===== config.mk =====
export PLATFORM = ihp-sg13g2
export DESIGN_NAME = counter_updown_mod
export DESIGN_NICKNAME = d
export VERILOG_FILES = /design/src/rtl/counter_updown_mod.sv
export SDC_FILE = /design/constraint.sdc
export NUM_CORES = 1
export LEC_CHECK = 0
export ABC_CLOCK_PERIOD_IN_PS = 1790
export BUFFER_PORTS_ARGS = -buffer_cell sg13g2_buf_2
export CORE_AREA = 22 22 85 88
export DETAILED_ROUTE_END_ITERATION = 8
export DIE_AREA = 0 0 107 110
export GPL_TIMING_DRIVEN = 0
export PLACE_DENSITY = 0.32
export REMOVE_ABC_BUFFERS = 1
export SYNTH_ARGS = -nofsm -noshare
export SYNTH_HDL_FRONTEND = slang
export SYNTH_SLANG_ARGS = --single-unit
export TNS_END_PERCENT = 20

===== constraint.sdc =====
create_clock -name clk -period 1.79 [get_ports clk]
set_clock_uncertainty 0.15 [all_clocks]
set_input_delay 0.2685 -clock clk [delete_from_list [all_inputs] [get_ports clk]]
set_output_delay 0.2685 -clock clk [all_outputs]
set_load 0.02 [all_outputs]

===== src/rtl/counter_updown_mod.sv =====
// counter_updown_mod: modulo up/down counter, wrap or saturate at 0..MAX_VAL.
// Ports: clk, rst (sync, active-high), en, dir (1=up), load, load_val,
// count, wrap (1-cycle pulse), at_max, at_min. Define
// COUNTER_UPDOWN_WRAP_CNT_EN to add wrap_cnt[15:0], a saturating wrap tally.
module counter_updown_mod #(
  parameter int unsigned WIDTH     = 4,
  parameter int unsigned MAX_VAL   = 15,
  parameter int unsigned SATURATE  = 0,
  parameter int unsigned RESET_VAL = 0
) (
  input  logic             clk,
  input  logic             rst,
  input  logic             en,
  input  logic             dir,
  input  logic             load,
  input  logic [WIDTH-1:0] load_val,
  output logic [WIDTH-1:0] count,
  output logic             wrap,
  output logic             at_max,
`ifdef COUNTER_UPDOWN_WRAP_CNT_EN
  output logic             at_min,
  output logic [15:0]      wrap_cnt
`else
  output logic             at_min
`endif
);

  localparam longint unsigned TOP =
    (64'd1 << WIDTH) - 64'd1;

  if (WIDTH < 1 || WIDTH > 32) begin : g_bad_width
    $error("counter_updown_mod: WIDTH out of range");
  end
  if (MAX_VAL < 1 || longint'(MAX_VAL) > TOP) begin : g_bad_max
    $error("counter_updown_mod: MAX_VAL out of range");
  end
  if (RESET_VAL > MAX_VAL) begin : g_bad_rst
    $error("counter_updown_mod: RESET_VAL above MAX_VAL");
  end

  localparam logic [WIDTH-1:0] MAX_C = WIDTH'(MAX_VAL);
  localparam logic [WIDTH-1:0] RST_C = WIDTH'(RESET_VAL);
  localparam logic [WIDTH-1:0] ONE   = WIDTH'(1);
  localparam logic [WIDTH-1:0] ZERO  = '0;
  localparam bit               SAT   = (SATURATE != 0);

  logic [WIDTH-1:0] nxt;
  logic [WIDTH-1:0] lv_clamp;
  logic             nwrap;
  logic             step_up;
  logic             step_dn;

  assign at_max = (count == MAX_C);
  assign at_min = (count == ZERO);

  assign lv_clamp = (load_val > MAX_C) ? MAX_C : load_val;
  assign step_up  = !load && en && dir;
  assign step_dn  = !load && en && !dir;

  // Limits are tested before stepping, so +1/-1 never
  // leaves 0..MAX_VAL and WIDTH-bit roll-over is never used.
  always_comb begin
    nxt   = count;
    nwrap = 1'b0;
    unique case (1'b1)
      load: nxt = lv_clamp;
      step_up: begin
        if (!at_max) begin
          nxt = count + ONE;
        end else if (!SAT) begin
          nxt   = ZERO;
          nwrap = 1'b1;
        end
      end
      step_dn: begin
        if (!at_min) begin
          nxt = count - ONE;
        end else if (!SAT) begin
          nxt   = MAX_C;
          nwrap = 1'b1;
        end
      end
      default: nxt = count;
    endcase
  end

  always_ff @(posedge clk) begin
    if (rst) begin
      count <= RST_C;
      wrap  <= 1'b0;
    end else begin
      count <= nxt;
      wrap  <= nwrap;
    end
  end

`ifdef COUNTER_UPDOWN_WRAP_CNT_EN
  // Counts on the same edge the wrap pulse is registered;
  // sticks at all-ones, load does not clear it.
  always_ff @(posedge clk) begin
    if (rst) begin
      wrap_cnt <= 16'h0000;
    end else if (nwrap && wrap_cnt != 16'hFFFF) begin
      wrap_cnt <= wrap_cnt + 16'h0001;
    end
  end
`endif

endmodule


==> impl_metrics.env, run 1 <==
export IMPL_status="complete, no violations"
export IMPL_synth_seq_cells=5
export IMPL_drtAntennaViolNets=0
export IMPL_grt_first_pass_wirelength_microns=2040
export IMPL_switching_share_pct=21.5
export IMPL_cts_tree="done"
export IMPL_clk_latency_ns=0.14
export IMPL_core_area_sq_mm=0.00404
export IMPL_final_layout_size_suffix_gt1_share_pct=36.7
export IMPL_netlist_cell_type_count=19
export IMPL_grt_total_usage_pct=1.74
export IMPL_slew_headroom_pct=93.0
export IMPL_path_clk_slew_ns=0.04
export IMPL_cts_buffer_depth=2
export IMPL_setup_tns_ns=0
export IMPL_syn_to_final_growth_pct=29.9
export IMPL_wl_per_cell_microns=23.2
export IMPL_clkSinkCount=5
export IMPL_nWellTaps=0
export IMPL_ctsResizeCount=0
export IMPL_dr_total_vias=307
export IMPL_drv_slew=0
export IMPL_finalWorstSetupSlack_ns=0.521
export IMPL_finalNonFillerCells=60
export IMPL_hpwl_microns=1150
export IMPL_numPortBuffers=15
export IMPL_critical_path_max_stage_delay_ns=0.23
export IMPL_max_vdd_ir_drop_mv=0.985
export IMPL_critPathArrivalTime_ns=0.85
export IMPL_p_clk_share_pct=22.2
export IMPL_tightest_slew_ns=0.174
export IMPL_synth_area_per_cell_sq_um=16.4
export IMPL_start_kind="register"
export IMPL_p_seq_share_pct=59.9
export IMPL_cts_inserted_buffers=3
export IMPL_worstPathRequired_ns=1.37
export IMPL_cts_max_level=1
export IMPL_path_class="register to output pin"
export IMPL_fp_row_count=17
export IMPL_rsz0062_at_grt="false"
export IMPL_pre_cts_ws_ns=0.663
export IMPL_post_route_drc_count=0
export IMPL_io_pins=16
export IMPL_die_width_microns=107
export IMPL_overflow=0
export IMPL_placed_cells=56
export IMPL_seq_area_frac_synth_pct=40.4
export IMPL_comb_power_share_pct=17.8
export IMPL_root_buffer="buf_2"
export IMPL_drt_iter0_drc=5
export IMPL_drv_fanout=0
export IMPL_start_util_pct=15.0
export IMPL_setup_viol=0
export IMPL_crit_chain="buf_1 > and4_2 > buf_2"
export IMPL_dr_pass1_iters=2
export IMPL_period_share_pct=70.9
export IMPL_diodes=0
export IMPL_grt_pass1_vias=345
export IMPL_holdBufCountCts=0
export IMPL_worst_setup_path_end_kind="output pin"
export IMPL_p_leak_nw=204
export IMPL_die_height_microns=110
export IMPL_fin_util_pct=19.5
export IMPL_max_cap_violations=0
export IMPL_synthCells=37
export IMPL_critical_path_slowest_cell="and4_2"
export IMPL_grt_max_degree=9
export IMPL_path_buf_inv=2
export IMPL_postCtsSetupRepairBufs=0
export IMPL_die_area_sq_mm=0.0118
export IMPL_critPathMaxFanout=8
export IMPL_viasPerCell=5.12
export IMPL_p_switching_w=0.0000596
export IMPL_layout_nets=70
export IMPL_synth_area_sq_um=606
export IMPL_postRouteWirelength_microns=1390
export IMPL_timing_hold_ws_ns=0.103
export IMPL_min_period_ns=1.27
export IMPL_synth_warnings=1
export IMPL_routabilityCongestion=0.502
export IMPL_hold_path_class="primary input to register"
export IMPL_internal_power_w=0.000217
export IMPL_hold_viol_final=0
export IMPL_crit_family="buffers and inverters"
export IMPL_power_density_mw_per_mm2=351
export IMPL_max_clock_freq_mhz=788
export IMPL_grt_antenna_before_repair=0
==> stage by stage <==
| stage | total power (W) | instance area [sq um] |
|---|---|---|
| after floorplan | 0.000195 | 611 |
| after global placement | 0.000217 | 748 |
| after detailed placement | 0.000217 | 755 |
| after CTS | 0.000280 | 787 |
| after global routing | 0.000292 | 787 |
| final | 0.000277 | 787 |
==> registers in the layout, summed over array words and instances (netlist names) <==
| name | count |
|---|---|
| wrap | 1 |
| count | 4 |
==> power by group through the flow <==
| stage | clock network (W) | registers (W) | logic, W |
|---|---|---|---|
| 6_report | 0.0000615 | 0.000166 | 0.0000493 |
| 5_1_grt | 0.0000709 | 0.000166 | 0.0000547 |
| 4_1_cts | 0.0000639 | 0.000166 | 0.0000499 |
| 3_5_place_dp | 0 | 0.000168 | 0.0000495 |
| 3_3_place_gp | 0 | 0.000170 | 0.0000471 |
| 2_1_floorplan | 0 | 0.000171 | 0.0000233 |
==> per-layer routing <==
layer	up-vias	routed length (microns)	track usage (%)
Metal5	-	0	0
Metal4	0	0	0
Metal3	0	804	3.60
Metal2	133	590	3.31
Metal1	174	-	-
==> cells in the mapped netlist, drive strengths merged <==
cell type,count,area [sq um]
o21ai,3,27.2
and3,1,12.7
or3,1,14.5
xnor2,3,43.5
and4,2,30.8
mux2,1,18.1
nand3,1,9.07
nor4,1,21.8
xor2,1,14.5
dfrbpq,5,245
inv,4,21.8
nand4,1,10.9
buf,1,23.6
or4,1,14.5
a21oi,7,68.9
nand2,3,21.8
tiehi,1,7.26
==> final cells by class <==
cell class	instances	area, sq um
fillers	302	3250
multi-input cells	26	308
flip-flops and latches	5	245
repair buffers	16	143
tie cells	5	36.3
clock buffers	3	27.2
inverters	4	21.8
clock inverters	1	5.44
==> cells in the final DEF (no fill, tap or decap), types with 3 or more instances in the layout <==
cell      instances
buf_2            18
a21oi_1           6
inv_1             5
dfrbpq_1          5
tiehi             5
nand2_1           3
xnor2_1           3
o21ai_1           3
==> logic make-up after synthesis <==
kind of cell	synth area share, %
compound gates	15.9
other cells	1.20
mux	2.99
simple gates	22.5
buf+inv	7.49
xor+xnor	9.58
flops	40.4
==> path summary, 6_finish.rpt <==
kind,from,to,slack [ns],cells past startpoint
min,rst,count[0]$_SDFFE_PP0P_,0.10,2
max reg2reg,count[0]$_SDFFE_PP0P_,wrap$_SDFF_PP0_,0.65,4
min reg2reg,count[3]$_SDFFE_PP0P_,count[3]$_SDFFE_PP0P_,0.25,2
max,count[0]$_SDFFE_PP0P_,at_max,0.52,3
No activity file was read; power rests on OpenSTA's default activity.
==> inputs of run 2 (changes only) <==
--- a/config.mk
+++ b/config.mk
@@ -5,13 +5,14 @@
 export SDC_FILE = /design/constraint.sdc
 export NUM_CORES = 1
 export LEC_CHECK = 0
-export ABC_CLOCK_PERIOD_IN_PS = 1790
+export ABC_AREA = 1
+export ABC_CLOCK_PERIOD_IN_PS = 1100
 export BUFFER_PORTS_ARGS = -buffer_cell sg13g2_buf_2
 export CORE_AREA = 22 22 85 88
 export DETAILED_ROUTE_END_ITERATION = 8
 export DIE_AREA = 0 0 107 110
 export GPL_TIMING_DRIVEN = 0
-export PLACE_DENSITY = 0.32
+export PLACE_DENSITY = 0.34
 export REMOVE_ABC_BUFFERS = 1
 export SYNTH_ARGS = -nofsm -noshare
 export SYNTH_HDL_FRONTEND = slang
==> constraint.sdc (replaced) <==
create_clock -name clk -period 1.1 [get_ports clk]
set_clock_uncertainty 0.15 [all_clocks]
set_input_delay 0.165 -clock clk [delete_from_list [all_inputs] [get_ports clk]]
set_output_delay 0.165 -clock clk [all_outputs]
set_load 0.02 [all_outputs]
==> run 2 against run 1 <==
Design area grew 8.1%. Sequential power grew 63%. Final cell count grew 23%. Count of clock-buffer cells in the layout is the same. Clock power grew 77%. Worst setup slack lost 0.45 ns. Flip-flop and latch count is the same. Register-to-register slack lost 0.54 ns. Die area is the same. Worst hold slack lost 0.086 ns. Critical path type unchanged. Critical endpoint is now at_min. Largest power group unchanged. Highest routed layer unchanged.
==> impl_metrics.env, run 2 <==
export IMPL_hold_path_class="primary input to register"
export IMPL_crit_chain="inv_1 > nand3_1 > inv_1 > buf_2"
export IMPL_critPathMaxFanout=5
export IMPL_io_pins=16
export IMPL_slew_headroom_pct=92.0
export IMPL_power_density_mw_per_mm2=554
export IMPL_use_metal3_pct=4.04
export IMPL_syn_to_final_growth_pct=32.9
export IMPL_busiest_layer="Metal2"
export IMPL_synth_area_top_cells="dfrbpq_1 (38%), nand2_1 (9.1%), a21oi_1 (8.5%)"
export IMPL_synthCells=50
export IMPL_grt_antenna_before_repair=0
export IMPL_grt_max_degree=7
export IMPL_drt_iter0_drc=21
export IMPL_overflow=0
export IMPL_grt_pass1_vias=415
export IMPL_grt_total_usage_pct=2.11
export IMPL_cts_inserted_buffers=3
export IMPL_crit_family="buffers and inverters"
export IMPL_max_clock_freq_mhz=971
export IMPL_synth_area_leader_cell="dfrbpq_1"
export IMPL_netlist_cell_type_count=16
export IMPL_cts_max_level=1
export IMPL_cts_tree="done"
export IMPL_clk_latency_ns=0.15
export IMPL_dr_pass1_iters=2
export IMPL_netlist_area_leader_share_pct=38.3
export IMPL_drtAntennaViolNets=0
export IMPL_routabilityCongestion=0.467
export IMPL_cts_buffer_depth=2
export IMPL_synthMuxAreaShare_pct=0
export IMPL_synth_comb_area_leader="simple AND/OR/NAND/NOR gates"
export IMPL_finalWorstSetupSlack_ns=0.0706
export IMPL_die_height_microns=110
export IMPL_yosysMostFrequentCell="nand2_1"
export IMPL_critical_path_slowest_cell="dfrbpq_2"
export IMPL_die_area_sq_mm=0.0118
export IMPL_synth_area_per_cell_sq_um=12.8
export IMPL_nWellTaps=0
export IMPL_synth_warnings=1
export IMPL_critPathArrivalTime_ns=0.71
export IMPL_synth_seq_cells=5
export IMPL_metal2_usage_pct=4.41
export IMPL_synth_simple_gate_area_share_pct=29.8
export IMPL_final_cell_mix="buf_2 (18), nand2_1 (8), inv_1 (7)"
export IMPL_largest_register="count"
export IMPL_timing_critical_path_mode_cell="inv_1"
export IMPL_fp_row_count=17
export IMPL_root_buffer="buf_2"
export IMPL_grt_use_metal4_pct=0
export IMPL_ys_top_cells_by_count="nand2_1 (8), a21oi_1 (6), inv_1 (6)"
export IMPL_reg_top3="count: 4 flops, wrap: 1 flops"
export IMPL_setup_tns_ns=0
export IMPL_synth_compound_area_share_pct=19.5
export IMPL_path_clk_slew_ns=0.05
export IMPL_max_cap_violations=0
export IMPL_start_kind="register"
export IMPL_viasPerCell=4.97
export IMPL_max_vdd_ir_drop_mv=2.13
export IMPL_clkSinkCount=5
export IMPL_post_route_drc_count=0
export IMPL_p_leak_nw=198
export IMPL_worst_setup_path_end_kind="output pin"
export IMPL_drv_fanout=0
export IMPL_setup_viol=0
export IMPL_synth_area_sq_um=640
export IMPL_synthXorXnorAreaFrac_pct=4.53
export IMPL_largest_register_ffs=4
export IMPL_final_layout_size_suffix_gt1_share_pct=36.5
export IMPL_path_class="register to output pin"
export IMPL_worstPathRequired_ns=0.78
export IMPL_layout_nets=84
export IMPL_numPortBuffers=15
export IMPL_dr_total_vias=368
export IMPL_postRouteWirelength_microns=1600
export IMPL_path_buf_inv=3
export IMPL_hold_viol_final=0
export IMPL_core_area_sq_mm=0.00404
export IMPL_drv_slew=0
export IMPL_seq_area_frac_synth_pct=38.3
export IMPL_die_width_microns=107
export IMPL_start_util_pct=15.9
export IMPL_synth_ff_type="dfrbpq_1"
export IMPL_critical_path_max_stage_delay_ns=0.21
export IMPL_rsz0062_at_grt="false"
export IMPL_pre_cts_ws_ns=0.0594
export IMPL_status="complete, no violations"
export IMPL_period_share_pct=93.6
export IMPL_nFillCells=316
export IMPL_diodes=0
export IMPL_grt_first_pass_wirelength_microns=2500
export IMPL_layout_commonest_cell="buf_2"
export IMPL_tightest_slew_ns=0.199
export IMPL_min_period_ns=1.03
export IMPL_wl_per_cell_microns=21.7
export IMPL_hpwl_microns=1310
## run 2: cell count changes after synthesis, moves of 2 or more
cell / delta
a22oi_1: +4
inv_1: +2
nand2_1: +5
nor2_1: +3
nor2_2: +2
nor2b_1: +4
## run 2: through the flow
stage / hold slack [ns] / instances / power [W] / utilization (%) / area, sq um
after CTS: 0.0130 / 74 / 0.000476 / 20.9 / 846
final: 0.0170 / 74 / 0.000472 / 21.1 / 851
after global placement: 0.175 / 69 / 0.000362 / 19.9 / 806
after detailed placement: 0.177 / 69 / 0.000362 / 19.9 / 806
after floorplan: 0.0677 / 54 / 0.000325 / - / 670
after global routing: 0.0176 / 74 / 0.000500 / 21.1 / 851
## run 2: area by class of cell
type	instances	area (sq um)	share of cell area [%]
Clock buffer	3	27.2	3.20
Clock inverter	1	5.44	0.640
Inverter	7	43.5	5.12
Multi-Input combinational cell	37	345	40.5
Sequential cell	5	250	29.4
Tie cell	5	36.3	4.26
Timing Repair Buffer	16	143	16.8
## run 2: path summary, 6_finish.rpt
check / cells past startpoint / slack, ns / endpoint / from
min reg2reg: 2 / 0.21 / count[2]$_SDFFE_PP0P_ / count[2]$_SDFFE_PP0P_
max: 4 / 0.07 / at_min / count[2]$_SDFFE_PP0P_
max reg2reg: 9 / 0.11 / count[3]$_SDFFE_PP0P_ / count[1]$_SDFFE_PP0P_
min: 2 / 0.02 / count[0]$_SDFFE_PP0P_ / rst
## run 2: logic make-up (layout without fill, tap and decap cells)
family,count (synthesis),count (layout)
and+or+nand+nor,22,22
buffers and inverters,7,27
xor gates and xnor gates,2,2
other,1,5
AOI/OAI and AO/OA,13,13
DFF,5,5
## run 2: what timing repair did
action,in CTS,in global routing
hold buffers,0,0
hold endpoints to repair,0,0
endpoints found under the setup margin,1,3
gates resized for setup,0,3
pin swaps,1,1
setup buffers,1,0
## run 2: where the power goes
| part | switching, W | internal [W] | total (W) |
|---|---|---|---|
| sequential | 0.00000894 | 0.000262 | 0.000271 |
| clock | 0.0000527 | 0.0000564 | 0.000109 |
| combinational | 0.0000525 | 0.0000391 | 0.0000916 |
## run 2: layer usage
layer | share of wire (%) | up-vias | wire length (microns)
Metal4 | 0 | 0 | 0
Metal2 | 50 | 160 | 805
Metal1 | - | 208 | -
Metal5 | 0 | - | 0
Metal3 | 50 | 0 | 798
## run 2: worst reg2reg max path, stage delays in order (launching register included)
cell      delay [ns]
dfrbpq_2        0.21
nor2_2          0.08
buf_1           0.12
nand2_1         0.06
nand2_1         0.04
nand2_1         0.05
nand2_1         0.04
nand2_1         0.05
nor2b_1         0.06
nor2b_1         0.04
==> inputs of run 3 (changes only) <==
--- a/config.mk
+++ b/config.mk
@@ -6,13 +6,13 @@
 export NUM_CORES = 1
 export LEC_CHECK = 0
 export ABC_AREA = 1
-export ABC_CLOCK_PERIOD_IN_PS = 1100
+export ABC_CLOCK_PERIOD_IN_PS = 1200
 export BUFFER_PORTS_ARGS = -buffer_cell sg13g2_buf_2
 export CORE_AREA = 22 22 85 88
 export DETAILED_ROUTE_END_ITERATION = 8
 export DIE_AREA = 0 0 107 110
 export GPL_TIMING_DRIVEN = 0
-export PLACE_DENSITY = 0.34
+export PLACE_DENSITY = 0.33
 export REMOVE_ABC_BUFFERS = 1
 export SYNTH_ARGS = -nofsm -noshare
 export SYNTH_HDL_FRONTEND = slang
==> constraint.sdc (replaced) <==
create_clock -name clk -period 1.2 [get_ports clk]
set_clock_uncertainty 0.15 [all_clocks]
set_input_delay 0.18 -clock clk [delete_from_list [all_inputs] [get_ports clk]]
set_output_delay 0.18 -clock clk [all_outputs]
set_load 0.02 [all_outputs]
==> run 3 against run 2 <==
Utilization shrank 0.31 points. Flip-flop and latch count is the same. Clock power shrank 9.9%. Critical path depth is the same. Critical path type unchanged. Sequential power shrank 9.2%. Die area is the same. Combinational power shrank 11%. Final cell count shrank 1.4%. Critical endpoint unchanged. Largest cell class unchanged.
==> impl_metrics.env, run 3 (same netlist as run 2, synthesis figures left out) <==
export IMPL_p_switching_w=0.000102
export IMPL_p_seq_share_pct=57.7
export IMPL_grt_use_metal4_pct=0
export IMPL_cts_tree="done"
export IMPL_grt_total_usage_pct=2.16
export IMPL_holdBufCountCts=0
export IMPL_numPortBuffers=15
export IMPL_critical_path_max_stage_delay_ns=0.22
export IMPL_timing_hold_ws_ns=0.0329
export IMPL_path_clk_slew_ns=0.04
export IMPL_reg_top3="count: 4 flops, wrap: 1 flops"
export IMPL_dr_pass1_iters=2
export IMPL_worst_setup_path_end_kind="output pin"
export IMPL_cts_inserted_buffers=3
export IMPL_hpwl_microns=1300
export IMPL_wl_metal3_microns=791
export IMPL_max_clock_freq_mhz=891
export IMPL_layout_nets=83
export IMPL_clk_latency_ns=0.15
export IMPL_max_vdd_ir_drop_mv=1.88
export IMPL_min_period_ns=1.12
export IMPL_cts_buffer_depth=2
export IMPL_wl_per_cell_microns=21.0
export IMPL_metal2_usage_pct=4.78
export IMPL_drv_fanout=0
export IMPL_critPathArrivalTime_ns=0.79
export IMPL_die_area_sq_mm=0.0118
export IMPL_core_area_sq_mm=0.00404
export IMPL_metal2Wirelength_microns=735
export IMPL_start_kind="register"
export IMPL_comb_power_share_pct=19.2
export IMPL_tightest_slew_ns=0.192
export IMPL_viasPerCell=4.75
export IMPL_critPathMaxFanout=6
export IMPL_crit_chain="nor2_2 > nand3_1 > inv_1 > buf_2"
export IMPL_largest_register_ffs=4
export IMPL_slew_headroom_pct=92.3
export IMPL_setup_viol=0
export IMPL_die_height_microns=110
export IMPL_ctsResizeCount=0
export IMPL_final_cell_mix="buf_2 (18), nand2_1 (8), inv_1 (7)"
export IMPL_path_buf_inv=2
export IMPL_routabilityCongestion=0.472
export IMPL_p_leak_nw=198
export IMPL_fp_row_count=17
export IMPL_p_clk_share_pct=23.1
export IMPL_start_util_pct=15.9
export IMPL_dr_total_vias=347
export IMPL_postRouteWirelength_microns=1530
export IMPL_syn_to_final_growth_pct=30.9
export IMPL_clkSinkCount=5
export IMPL_status="complete, no violations"
export IMPL_r2r_slack_ns=0.23
export IMPL_io_pins=16
export IMPL_max_cap_violations=0
export IMPL_drtAntennaViolNets=0
export IMPL_postCtsSetupRepairBufs=0
export IMPL_metal4_wirelength_microns=4
export IMPL_power_density_mw_per_mm2=508
export IMPL_overflow=0
export IMPL_cts_max_level=1
export IMPL_crit_family="simple AND/OR/NAND/NOR gates"
export IMPL_rsz0062_at_grt="false"
export IMPL_largest_register="count"
export IMPL_diodes=0
export IMPL_grt_first_pass_wirelength_microns=2520
export IMPL_busiest_layer="Metal2"
export IMPL_setup_tns_ns=0
export IMPL_final_layout_size_suffix_gt1_share_pct=32.9
export IMPL_layout_commonest_cell="buf_2"
export IMPL_hold_path_class="primary input to register"
export IMPL_grt_max_degree=7
export IMPL_drv_slew=0
export IMPL_hold_viol_final=0
export IMPL_path_class="register to output pin"
export IMPL_grt_pass1_vias=391
export IMPL_use_metal3_pct=3.92
export IMPL_internal_power_w=0.000324
export IMPL_drt_iter0_drc=28
export IMPL_critical_path_slowest_cell="dfrbpq_1"
export IMPL_worstPathRequired_ns=0.87
export IMPL_post_route_drc_count=0
export IMPL_grt_antenna_before_repair=0
export IMPL_switching_share_pct=23.9
export IMPL_period_share_pct=93.5
export IMPL_die_width_microns=107
export IMPL_root_buffer="buf_2"
export IMPL_nWellTaps=0
==> run 3: final cells by class <==
cell class	instances	area [sq um]
tie cells	5	36.3
repair buffers	15	136
multi-input cells	37	345
clock buffers	3	27.2
fillers	315	3200
flip-flops and latches	5	245
clock inverters	1	5.44
inverters	7	43.5
==> run 3: metal layers <==
layer	share of wire, %	vias up
Metal2	48	139
Metal4	0.26	0
Metal1	-	206
Metal5	0	-
Metal3	52	2
==> run 3: final timing paths <==
check,from,endpoint,depth (start not counted)
hold / removal,rst,count[0]$_SDFFE_PP0P_,2
hold reg to reg,count[2]$_SDFFE_PP0P_,count[2]$_SDFFE_PP0P_,2
setup / recovery,count[0]$_SDFFE_PP0P_,at_min,4
setup reg to reg,count[0]$_SDFFE_PP0P_,count[3]$_SDFFE_PP0P_,7
==> run 3: per-stage QoR <==
step	instances	util (%)	total power [W]	worst slack, ns	area, sq um
final	73	20.7	0.000426	0.0780	838
after global routing	73	20.7	0.000455	0.00406	838
after CTS	73	20.7	0.000433	0.0760	838
after detailed placement	69	19.9	0.000331	0.152	806
after global placement	69	19.9	0.000332	0.131	806
after floorplan	54	-	0.000298	0.185	670
==> run 3: power groups by stage <==
stage,Combinational (W),Clock (W),Sequential (W)
global placement,0.0000834,0,0.000249
floorplan,0.0000447,0,0.000253
CTS,0.0000828,0.000104,0.000246
global route,0.0000938,0.000114,0.000247
detailed placement,0.0000825,0,0.000249
finish,0.0000818,0.0000982,0.000246
==> run 3: worst reg2reg max path: stages (launching register included) <==
cell	delay, ns
dfrbpq_1	0.22
nor2_2	0.13
nand3_1	0.12
nand2_1	0.07
nand2_1	0.05
nand2_1	0.04
nor2b_1	0.03
nor2b_1	0.05
